## src/rtl/soh_pkg.sv

```systemverilog
// Shared select codes and widths for the second ALU operand path.
// Imported by second_operand_mux and second_operand_handler.
package soh_pkg;

    localparam int XLEN = 32;

    localparam logic [2:0] SEL_PB    = 3'd0;
    localparam logic [2:0] SEL_IMMI  = 3'd1;
    localparam logic [2:0] SEL_IMMS  = 3'd2;
    localparam logic [2:0] SEL_IMMU  = 3'd3;
    localparam logic [2:0] SEL_PC    = 3'd4;
    localparam logic [2:0] SEL_SHAMT = 3'd5;
    localparam logic [2:0] SEL_IMMIZ = 3'd6;
    localparam logic [2:0] SEL_FOUR  = 3'd7;

    localparam logic [XLEN-1:0] CONST_FOUR = 32'h0000_0004;

    function automatic logic [XLEN-1:0] sext12(input logic [11:0] imm);
        return {{(XLEN-12){imm[11]}}, imm};
    endfunction

endpackage

```

## src/rtl/second_operand_mux.sv

```systemverilog
// Purely combinational selection of the second ALU operand from the
// register, immediate, PC and constant sources according to si.
module second_operand_mux
    import soh_pkg::*;
(
    input  logic [2:0]      si,
    input  logic [XLEN-1:0] pb,
    input  logic [11:0]     imm12_i,
    input  logic [11:0]     imm12_s,
    input  logic [XLEN-1:0] pc,
    input  logic [19:0]     imm20,
    output logic [XLEN-1:0] nxt
);

    always_comb begin
        nxt = '0;
        case (si)
            SEL_PB:    nxt = pb;
            SEL_IMMI:  nxt = sext12(imm12_i);
            SEL_IMMS:  nxt = sext12(imm12_s);
            SEL_IMMU:  nxt = {imm20, 12'b0};
            SEL_PC:    nxt = pc;
            // Only the low five bits are a legal RV32 shift amount.
            SEL_SHAMT: nxt = {27'b0, imm12_i[4:0]};
            SEL_IMMIZ: nxt = {20'b0, imm12_i};
            SEL_FOUR:  nxt = CONST_FOUR;
            default:   nxt = '0;
        endcase
    end

endmodule

```

## src/rtl/second_operand_handler.sv

```systemverilog
// Registered second ALU operand N with load enable and async reset.
// Define SOH_COMB_OUT_EN to also expose the unregistered select as N_comb.
module second_operand_handler
    import soh_pkg::*;
(
    input  logic            clk,
    input  logic            rst,
    input  logic            en,
    input  logic [2:0]      Si,
    input  logic [XLEN-1:0] PB,
    input  logic [11:0]     imm12_I,
    input  logic [11:0]     imm12_S,
    input  logic [XLEN-1:0] PC,
    input  logic [19:0]     imm20,
`ifdef SOH_COMB_OUT_EN
    output logic [XLEN-1:0] N_comb,
`endif
    output logic [XLEN-1:0] N
);

    logic [XLEN-1:0] nxt;
    logic [XLEN-1:0] n_d;
    logic [XLEN-1:0] n_q;

    second_operand_mux u_mux (
        .si      (Si),
        .pb      (PB),
        .imm12_i (imm12_I),
        .imm12_s (imm12_S),
        .pc      (PC),
        .imm20   (imm20),
        .nxt     (nxt)
    );

    always_comb begin
        n_d = n_q;
        if (en) begin
            n_d = nxt;
        end
    end

    always_ff @(posedge clk or posedge rst) begin
        if (rst) begin
            n_q <= '0;
        end else begin
            n_q <= n_d;
        end
    end

    assign N = n_q;

`ifdef SOH_COMB_OUT_EN
    // Zero-latency tap, deliberately independent of rst and en.
    assign N_comb = nxt;
`endif

endmodule

```

## config.mk

```make
export PLATFORM = asap7
export DESIGN_NAME = second_operand_handler
export DESIGN_NICKNAME = d
export VERILOG_FILES = /design/src/rtl/soh_pkg.sv /design/src/rtl/second_operand_mux.sv /design/src/rtl/second_operand_handler.sv
export SDC_FILE = /design/constraint.sdc
export NUM_CORES = 1
export LEC_CHECK = 0
export BUFFER_PORTS_ARGS = -buffer_cell BUFx3_ASAP7_75t_R
export CORE_MARGIN = 1.2
export CORE_UTILIZATION = 38
export CORNER = TC
export DETAILED_ROUTE_END_ITERATION = 10
export PLACE_DENSITY = 0.67
export RECOVER_POWER = 25
export SYNTH_ARGS = -nofsm -noshare
export SYNTH_HDL_FRONTEND = slang
export SYNTH_HIERARCHICAL = 1
export SYNTH_MINIMUM_KEEP_SIZE = 0
export SYNTH_SLANG_ARGS = --single-unit
export TNS_END_PERCENT = 10
```

## constraint.sdc

```tcl
# times in ps, capacitances in fF
create_clock -name clk -period 300 [get_ports clk]
set_input_delay 60 -clock clk [delete_from_list [all_inputs] [get_ports clk]]
set_output_delay 60 -clock clk [all_outputs]
set_load 1 [all_outputs]
```

* After elaboration in Yosys (flattened, before gate mapping)
Cells that the tools add are included.
** Word-level totals
- Output and inout bits :: 32
- Flip-flop bits (word level) :: 32
** Cells by class
- Equality and inequality tests :: 7
- Reduce and logical (&&, ||, !) cells :: 1
- Multiplexer cells :: 1
** Operators with widths (count)
- $pmux 32 s8 :: 1
- $eq 3x3->1 const B :: 4
- $eq 3x2->1 const B :: 2
- $eq 3x1->1 const B :: 1
- $logic_not 3->1 :: 1

* Logic depth before layout (Yosys ltp)
Gate-level depths: netlist of run 1.
- Depth in word-level cells :: 2
- Depth in mapped cells :: 9

* Modules after synthesis
The synthesis of run 1 kept the hierarchy.
** Modules (own cells, without submodules)
- second_operand_handler :: cells an instance 169, area an instance 22.628 um2, times used 1
- second_operand_mux :: cells an instance 144, area an instance 14.930 um2, times used 1

* Worst setup path after synthesis of run 1
No wires, ideal clock.
- Path kind :: input to register
- Start point :: input Si[1]
- End point :: register n_q[22], in the netlist N[22]
- Path buffers :: 2
- Required time :: 281.2 ps
- Stages on the path :: 9
- Data arrival time :: 232.0 ps
- Slack :: 49.2 ps
- Cells stage by stage :: BUFx6f -> INVx3 -> AND3x1 -> OA21x2 -> BUFx3 -> AO221x1 -> INVx1 -> NAND2x2 -> OA21x2
** Between the ends
- Cells in the longest elaborated chain, start to end :: 2
- Elaborated cells between the ends (all ways) :: 9
- Classes of those cells :: 7 x eq/ne; 1 x mux; 1 x reduce/logical
** RTL lines
- from (decl) :: line second_operand_handler.sv:9 : input logic [2:0] Si,
- $eq 3x3->1, or another cell as far along :: line second_operand_mux.sv:17 : case (si)
- $pmux 32 s8 * :: line second_operand_mux.sv:17
- via nxt[22] :: line second_operand_handler.sv:21 : logic [XLEN-1:0] nxt;
- to (signal assigned) :: line second_operand_handler.sv:46 : n_q <= n_d;
- to (decl) :: line second_operand_handler.sv:23 : logic [XLEN-1:0] n_q;
The timed path passes the listed nets; every way through them passes the cells marked *.
A chain may end at the register's enable or synchronous reset.

* Worst setup path in the final report of run 1
- Start point :: input Si[2]
- End point :: register n_q[13], in the netlist N[13]
The elaborated chain is that of the path after synthesis.

==> results of run 1 <==
==> per-layer routing <==
metal  GRT usage  part of all wire  up-vias
M4       0.03267              0.11       85
M1             -                 -     1348
M6             0                 0        0
M3        0.1476              0.43      225
M2        0.1594              0.36     1720
M7             0                 0        -
M5       0.04374             0.095        0
==> worst max-delay path: cells and delay by family <==
kind,cells,cell delay [ps]
and+or+nand+nor,2,37
AOI/OAI and AO/OA,3,78
buffers and inverters,4,86
==> stage by stage <==
step | std cells | hold slack, ps
5_1_grt | 557 | 49.43
6_report | 557 | 53.22
4_1_cts | 557 | 39.18
2_1_floorplan | 344 | 73.68
3_5_place_dp | 549 | 71.98
3_3_place_gp | 549 | 71.78
==> power breakdown <==
| group | total, uW | internal (uW) | switching (uW) |
|---|---|---|---|
| registers | 126 | 121 | 4.15 |
| clock network | 98.7 | 55.8 | 42.8 |
| logic | 164 | 97.2 | 67.0 |
| total | 388 | 274 | 114 |
==> cell families (layout without fill, tap and decap cells) <==
| kind of cell | Yosys count | in the layout |
|---|---|---|
| compound gates | 120 | 120 |
| buf+inv | 91 | 232 |
| simple gates | 69 | 69 |
| flops | 32 | 32 |
| other cells | 1 | 32 |
==> path summary, 6_finish.rpt <==
check | startpoint | endpoint | slack, ps
max | Si[2] | N[13] | 64
min reg2reg | N[27] | N[27] | 70
max reg2reg | N[17] | N[17] | 187
max in group asynchronous | rst | N[12] | 212
min | rst | N[9] | 53
min in group clk | PB[18] | N[18] | 54
==> final cells by class <==
class	instances	share of cell area
multi-input combinational	189	0.3716
timing repair buffer	156	0.2589
sequential	32	0.2287
inverter	68	0.05690
tap	72	0.03958
tie	32	0.02639
clock buffer	8	0.01787
==> cell usage after synthesis <==
| library cell | n |
|---|---|
| AO21x1 | 22 |
| OA21x2 | 55 |
| BUFx12f | 4 |
| INVx1 | 66 |
| OA211x2 | 5 |
| OA31x2 | 1 |
| OR3x1 | 3 |
| NOR2x1 | 2 |
| TIEHIx1 | 1 |
| AND3x1 | 6 |
| NAND2x1 | 29 |
| OR2x2 | 4 |
| BUFx2 | 12 |
| AND2x2 | 21 |
| INVx2 | 1 |
| BUFx6f | 2 |
| INVx3 | 1 |
| AO32x1 | 10 |
| NAND2x2 | 4 |
| DFFASRHQNx1 | 32 |
| BUFx3 | 5 |
| OA22x2 | 17 |
| AO221x1 | 10 |
==> summary.txt, run 1 <==
status - finished, final reports clean
std cell rows - 36
slew margin rel. - 0.5296
FF/Latch Area - 12.13 sq um
crit-path cells - BUFx3 > INVx1 > AND3x1 > BUFx3 > AO32x1 > OA22x2 > INVx1 > NAND2x2 > OA21x2
dpl ws - 14.10 ps
Hold WC Path Type - in2async
nets@finish - 598
largest family of logic cells by synthesized area - compound AO/OA/AOI/OAI gates
CTS-repair resized insts - 0
Syn-to-layout area delta - 41.23%
Setup Buffers After CTS - 0
area occupied by multi-input gates - 19.71 sq um
DRC - 0
Die Wd - 12.34 microns
Post-Syn Area - 37.56 sq um
M4 WL - 111 microns
max reg flops - 32
CTS Buf Count - 5
Mean Syn Cell Area - 0.1200 sq um
Detailed Route Iter0 Violations - 87
global route overflow - 0
DRT Pass-1 Iters - 4
clk_skew - 0 ps
max incr delay on CP - 34 ps
setup_tns - 0 ps
Compound-Gate Fraction of Synth Area - 0.3579
Final ANT Viol Nets - 0
commonest non-fill, non-tap cell in the layout - BUFx3
post-DP HPWL - 806.2 microns
worst slew pin tran - 150.5 ps
CTS Buffer Depth - 2
Critical Path RT - 332 ps
Ports - 146
H-tree depth - 2
Final setup viols - 0
die height - 12.34 microns
clock sink count - 32
post-synth top area share - 0.3230
Reg clk slew, reported paths - 28 ps
Max stage delay cell, worst path - AO32x1
xor and xnor area share after synthesis - 0
vias - 3378
final hold vios - 0
largest net degree at the start of global routing - 33
CTS tree - built
Global Route Usage Sum - 0.07771
hold-fix buffers at CTS - 0
Root Buffer - BUFx2
Synth cell types - 23
Reg2Reg Depth - 2
pwr/cell area - 7323 nW/um^2
Syn. warnings - 33
buffers added on ports - 145
fraction of layout cells with a size suffix above 1 - 0.5629
DIE AREA - 152.3 sq um
Max Freq - 4.239 GHz
core area - 96.05 sq um
Area after DPL - 52.12 sq um
most frequent cells in the layout - 152 x BUFx3, 66 x INVx1, 55 x OA21x2, 32 x DFFASRHQNx1, 32 x TIEHIx1
simple-gate portion of the synthesized area - 0.1669
first-pass GRT wire length - 1535 microns
RSZ-0062 raised after global routing - no
number of global-route vias before repair - 3382
drt wl/cell - 1.785 microns
routability cong. - 0.5399
area leader, netlist - DFFASRHQNx1
cell count after synthesis - 313
fin worst setup slack - 64.09 ps
Diodes inserted - 0
worst path arrival time - 267 ps
crit path time final - 235.9 ps
kind of critical path - in2reg
Design Area, Final - 53.04 sq um
M3 WL - 429 microns
#FFs+latches synth - 32
Crit. End Element - flip-flop
Skew-Pair Late Insertion Delay - 50 ps
Max Cap Violations - 0
period utilization - 0.7864
filler cell count in the final layout - 617
peak supply drop - 0.002700 V
ranking of synthesized cells by area - DFFASRHQNx1 32%, OA21x2 15%, INVx1 7.7%
Setup crit start kind - input port
drt total wl - 994 microns
P_leak - 0.04138 uW
Final Max Tran Viols - 0
Initial Utilization - 0.3910
adder-cell share of the synthesized area - 0
M2 Wirelength - 359 microns
critical-path maximum fanout - 20
total power - 388.4 uW
Seq/Total Area, Yosys - 0.3230
post-layout util - 0.5522
vias per cell - 6.065
Note: power is estimated with default switching activity, not from simulation.
==> inputs of run 2 (changes only) <==
- ABC_AREA: default -> 1
- clock period: 300 -> 190 ps (I/O delays scaled with it)
==> summary.txt, run 2 <==
worst slew pin tran - 137.1 ps (-13.40 ps)
final hold vios - 0 (unchanged)
Final Max Tran Viols - 0 (unchanged)
Critical Path RT - 152 ps (-180 ps)
pwr/cell area - 9271 nW/um^2 (+27%)
cell count after synthesis - 387 (+24%)
period utilization - 1.009
Max Freq - 5.219 GHz
vias - 3749 (+11%)
P_leak - 0.05437 uW (+31%)
core area - 119.6 sq um (+24%)
top-count cell post-synth - INVx1
Skew-Pair Late Insertion Delay - 53 ps (+3 ps)
routability cong. - 0.5541 (+2.6%)
drt total wl - 1124 microns (+13%)
std cell rows - 40 (+11%)
fraction of layout cells with a size suffix above 1 - 0.3960 (-0.1669)
Mean Syn Cell Area - 0.1219 sq um (+1.6%)
RSZ-0062 raised after global routing - yes
number of global-route vias before repair - 3795 (+12%)
clk_skew - 0 ps (unchanged)
Clk pwr share - 0.218 (-0.036)
global route overflow - 0 (unchanged)
M4 WL - 102 microns (-8.1%)
vias per cell - 5.505 (-9.2%)
Ports - 146 (unchanged)
Final ANT Viol Nets - 0 (unchanged)
most frequent cells in the layout - 181 x BUFx3, 88 x INVx1, 53 x OAI21x1, 47 x NAND2x1, 40 x NOR2x1
Area after DPL - 65.45 sq um (+26%)
Synth cell types - 23 (unchanged)
dpl ws - -45.48 ps (-59.57 ps)
sequential power share - 0.309 (-0.014)
Max Cap Violations - 0 (unchanged)
post-layout util - 0.5655 (+0.01327)
slew margin rel. - 0.5715 (+0.04188)
P_sw - 223.7 uW (+96%)
Seq/Total Area, Yosys - 0.2571 (-0.06587)
crit path time final - 191.6 ps
Syn-to-layout area delta - 43.29%
max reg flops - 32 (unchanged)
Synth Flop Type - DFFASRHQNx1
Commonest cells post-synth - 88 x INVx1, 53 x OAI21x1, 51 x NAND2x1
worst path arrival time - 154 ps (-114 ps)
fin worst setup slack - -1.620 ps (-65.71 ps)
setup_tns - -4.799 ps (-4.799 ps)
commonest non-fill, non-tap cell in the layout - BUFx3
status - complete, but fails checks
nets@finish - 715 (+20%)
#FFs+latches synth - 32 (unchanged)
post-synth top area share - 0.2571 (-0.06587)
H-tree depth - 2 (unchanged)
FFs w/ async S/R, synth - 1.000 (unchanged)
Design Area, Final - 67.61 sq um (+27%)
Final setup viols - 6 (+6)
post-DP HPWL - 1023 microns (+27%)
Cell Int Power - 403.1 uW (+47%)
Logic pwr share - 0.473 (+0.050)
Initial Utilization - 0.3946 (+0.003622)
Post-Syn Area - 47.18 sq um (+26%)
DRC - 0 (unchanged)
total power - 626.8 uW (+61%)
clock sink count - 32 (unchanged)
first-pass GRT wire length - 1763 microns (+15%)
peak supply drop - 0.005629 V (+110%)
area leader, netlist - DFFASRHQNx1
M2 Wirelength - 414 microns (+15%)
hold-fix buffers at CTS - 0 (unchanged)
sw frac - 0.3568 (+0.06333)
Root Buffer - BUFx4
CTS Buffer Depth - 2 (unchanged)
largest net degree at the start of global routing - 33 (unchanged)
CTS tree - built
kind of critical path - reg2out
Setup crit start kind - flip-flop
Crit. End Element - output port
DRT Pass-1 Iters - 3 (-1)
Global Route Usage Sum - 0.07546 (-0.002253)
Hold WC Path Type - in2reg
Diodes inserted - 0 (unchanged)
CTS Buf Count - 5 (unchanged)
die height - 13.54 microns (+9.7%)
Syn. warnings - 33 (unchanged)
ranking of synthesized cells by area - DFFASRHQNx1 26%, OAI21x1 13%, NAND3x1 10%
M3 WL - 477 microns (+11%)
drt wl/cell - 1.651 microns (-7.5%)
Detailed Route Iter0 Violations - 34 (-61%)
buffers added on ports - 145 (unchanged)
critical-path maximum fanout - 2 (-90%)
failing checks - negative setup slack
DIE AREA - 183.4 sq um (+20%)
Die Wd - 13.54 microns (+9.7%)
Reg clk slew, reported paths - 19 ps (-9 ps)
[run 2: power by group through the flow]
stage / combinational [uW] / clock, uW / sequential, uW
final: 297 / 137 / 193
after global routing: 314 / 146 / 195
after CTS: 289 / 138 / 195
after detailed placement: 281 / 0 / 200
after global placement: 279 / 0 / 199
after floorplan: 167 / 0 / 196
[run 2: area by class of cell]
type	instances	area (sq um)
clock buffer	7	0.7873
fill	679	51.95
inverter	92	4.126
multi-input combinational	239	28.52
sequential	32	12.13
tap	80	2.333
tie	32	1.400
timing repair buffer	199	18.31
[run 2: path summary, 6_finish.rpt]
kind                            start  endpoint  slack (ps)  depth (start not counted)
worst max-delay path            N[31]     N[31]          -2                          2
worst min-delay path               en     N[25]           2                          2
worst max register to register  N[31]     N[31]          68                          2
worst min register to register  N[10]     N[10]          56                          1
max in group asynchronous         rst      N[3]         131                          3
min in group asynchronous         rst     N[14]          29                          3
[run 2: per-stage QoR]
step / hold slack [ps] / cells
finish: 1.562 / 681
global route: 0.1129 / 681
CTS: 0.3739 / 672
detailed placement: 57.41 / 658
global placement: 57.05 / 658
floorplan: 55.15 / 418
[run 2: critical path: stages, from the launching register on]
cell and delay (ps):
DFFASRHQNx1 68, INVx1 14, BUFx3 18
[run 2: per-layer routing]
metal | GRT usage | part of all wire
M3 | 0.1324 | 0.42
M2 | 0.1651 | 0.37
M6 | 0 | 0
M4 | 0.02778 | 0.091
M7 | 0 | 0
M5 | 0.04974 | 0.11
[run 2: kinds of logic (layout without fill, tap and decap cells)]
| kind of cell | after synthesis | count (layout) | share of synthesized area |
|---|---|---|---|
| AOI/OAI and AO/OA | 75 | 75 | 0.1916 |
| buffers and inverters | 115 | 298 | 0.1576 |
| DFF | 32 | 32 | 0.2571 |
| other | 1 | 32 | 0.0009271 |
| and+or+nand+nor | 164 | 164 | 0.3928 |
[run 2: timing repair]
item,in CTS,in global routing
setup endpoints to repair,29,32
resized for setup,0,0
cloned,0,0
setup buffers,7,9
==> inputs of run 3 (changes only) <==
- BUFFER_PORTS_ARGS: -buffer_cell BUFx3_ASAP7_75t_R -> -buffer_cell BUFx2_ASAP7_75t_R
==> summary.txt, run 3 (synthesis gave the netlist of run 2 again) <==
status - complete, but fails checks
failing checks - negative setup slack
drt total wl - 1129 microns (+0.44%)
M4 GRT Util - 0.02318 (-0.004593)
vias - 3793 (+1.2%)
Clk pwr share - 0.243 (+0.025)
first-pass GRT wire length - 1820 microns (+3.2%)
DIE AREA - 183.4 sq um (unchanged)
nets@finish - 710 (-0.70%)
P_sw - 228.5 uW (+2.2%)
max incr delay on CP - 68 ps (about the same)
crit path time final - 192.1 ps (+0.4965 ps)
Logic pwr share - 0.446 (-0.027)
number of global-route vias before repair - 3929 (+3.5%)
sw frac - 0.3664 (+0.009581)
Ports - 146 (unchanged)
period utilization - 1.011 (+0.002613)
RSZ-0062 raised after global routing - yes
vias per cell - 5.603 (+1.8%)
Syn-to-layout area delta - 39.12%
DRT Pass-1 Iters - 2 (-1)
kind of critical path - reg2out
std cell rows - 40 (unchanged)
final worst hold slack - 8.230 ps (+6.668 ps)
Most Crowded Layer GR - M2
GR Layer Usage M2 - 0.1681 (+0.003015)
critical path's top delay family - flip-flops
H-tree depth - 2 (unchanged)
Cell Int Power - 395.1 uW (-2.0%)
critical-path maximum fanout - 2 (unchanged)
worst path bufs/invs - 2 (unchanged)
Max stage delay cell, worst path - DFFASRHQNx1
Max Freq - 5.205 GHz (-0.26%)
crit-path cells - INVx1 > BUFx3
pwr/cell area - 9502 nW/um^2 (+2.5%)
Diodes inserted - 0 (unchanged)
core area - 119.6 sq um (unchanged)
post-layout util - 0.5490 (-0.01646)
Final setup viols - 12 (+6)
total power - 623.7 uW (-0.49%)
Global Route Usage Sum - 0.07681 (+0.001358)
Initial Utilization - 0.3946 (unchanged)
CTS Buffer Depth - 2 (unchanged)
Final ANT Viol Nets - 0 (unchanged)
Detailed Route Iter0 Violations - 68 (+100%)
Root Buffer - BUFx4
hold-fix buffers at CTS - 0 (unchanged)
CTS tree - built
global route overflow - 0 (unchanged)
most frequent cells in the layout - 113 x BUFx2, 88 x INVx1, 66 x BUFx3, 53 x OAI21x1, 47 x NAND2x1
Crit. End Element - output port
worst path arrival time - 154 ps (about the same)
largest net degree at the start of global routing - 33 (unchanged)
Max Cap Violations - 0 (unchanged)
M3 Usage GRT - 0.1404 (+0.007993)
Critical Path RT - 152 ps (about the same)
CTS Buf Count - 5 (unchanged)
drt wl/cell - 1.668 microns (+1.0%)
Hold WC Path Type - in2reg
commonest non-fill, non-tap cell in the layout - BUFx2
sequential power share - 0.311 (+0.002)
Die Wd - 13.54 microns (unchanged)
P_leak - 0.04989 uW (-8.2%)
DRC - 0 (unchanged)
Setup crit start kind - flip-flop
final hold vios - 0 (unchanged)
peak supply drop - 0.007654 V (+36%)
slew margin rel. - 0.5802 (+0.008704)
clock sink count - 32 (unchanged)
worst slew pin tran - 134.3 ps (-2.785 ps)
Reg clk slew, reported paths - 20 ps (about the same)
fraction of layout cells with a size suffix above 1 - 0.3920 (-0.004047)
buffers added on ports - 145 (unchanged)
dpl ws - -47.91 ps (-2.430 ps)
Skew-Pair Late Insertion Delay - 53 ps (about the same)
clk_skew - 0 ps (unchanged)
fin worst setup slack - -2.117 ps (-0.4965 ps)
post-DP HPWL - 1039 microns (+1.6%)
Final Max Tran Viols - 0 (unchanged)
routability cong. - 0.5402 (-2.5%)
max reg flops - 32 (unchanged)
die height - 13.54 microns (unchanged)
[run 3: cell types whose count changed in the layout (fill, tap and decap cells not counted), sizes merged]
cell	change
BUF	-5
INV	+1
[run 3: layout make-up]
type | instances | area (sq um)
Clock buffer | 7 | 0.8602
Clock inverter | 1 | 0.07290
Fill cell | 711 | 53.92
Inverter | 92 | 4.126
Multi-Input combinational cell | 239 | 28.52
Sequential cell | 32 | 12.13
Tap cell | 80 | 2.333
Tie cell | 32 | 1.400
Timing Repair Buffer | 194 | 16.20
[run 3: layer usage]
layer  vias up  wire length [microns]
M1        1560                      -
M2        1913                    415
M3         209                    485
M4         111                     95
M5           0                    132
M6           0                      0
M7           -                      0
[run 3: through the flow]
stage | TNS (ps) | cells | cell area, sq um
after CTS | -38.02 | 674 | 65.36
after detailed placement | -1378 | 657 | 63.20
after floorplan | -1096 | 418 | 49.89
final | -11.16 | 677 | 65.64
after global routing | -174.0 | 677 | 65.64
after global placement | -1285 | 657 | 63.20
[run 3: power by group through the flow]
stage | logic (uW) | clock network (uW) | registers (uW)
floorplan | 167 | 0 | 196
global placement | 254 | 0 | 199
detailed placement | 257 | 0 | 200
CTS | 277 | 153 | 194
global route | 295 | 159 | 196
finish | 278 | 152 | 194
[run 3: path summary, 6_finish.rpt]
| kind | to | start | slack (ps) | cells after the start |
|---|---|---|---|---|
| max | N[23] | N[23] | -2 | 2 |
| min | N[26] | en | 8 | 2 |
| max reg2reg | N[21] | N[21] | 54 | 3 |
| min reg2reg | N[6] | N[6] | 56 | 1 |
| max in group asynchronous | N[25] | rst | 132 | 3 |
| min in group asynchronous | N[20] | rst | 29 | 3 |
[run 3: what timing repair did]
action | 4_1_cts | 5_1_grt
gates resized for setup | 30 | 2
setup endpoints to repair | 31 | 32
setup buffers | 9 | 3
hold endpoints to repair | 0 | 0
[run 3: worst register-to-register path, delay by kind of cell (launching register included)]
kind | cells | stage delay, ps
buffers and inverters | 2 | 42
AOI/OAI and AO/OA | 1 | 11
DFF | 1 | 67
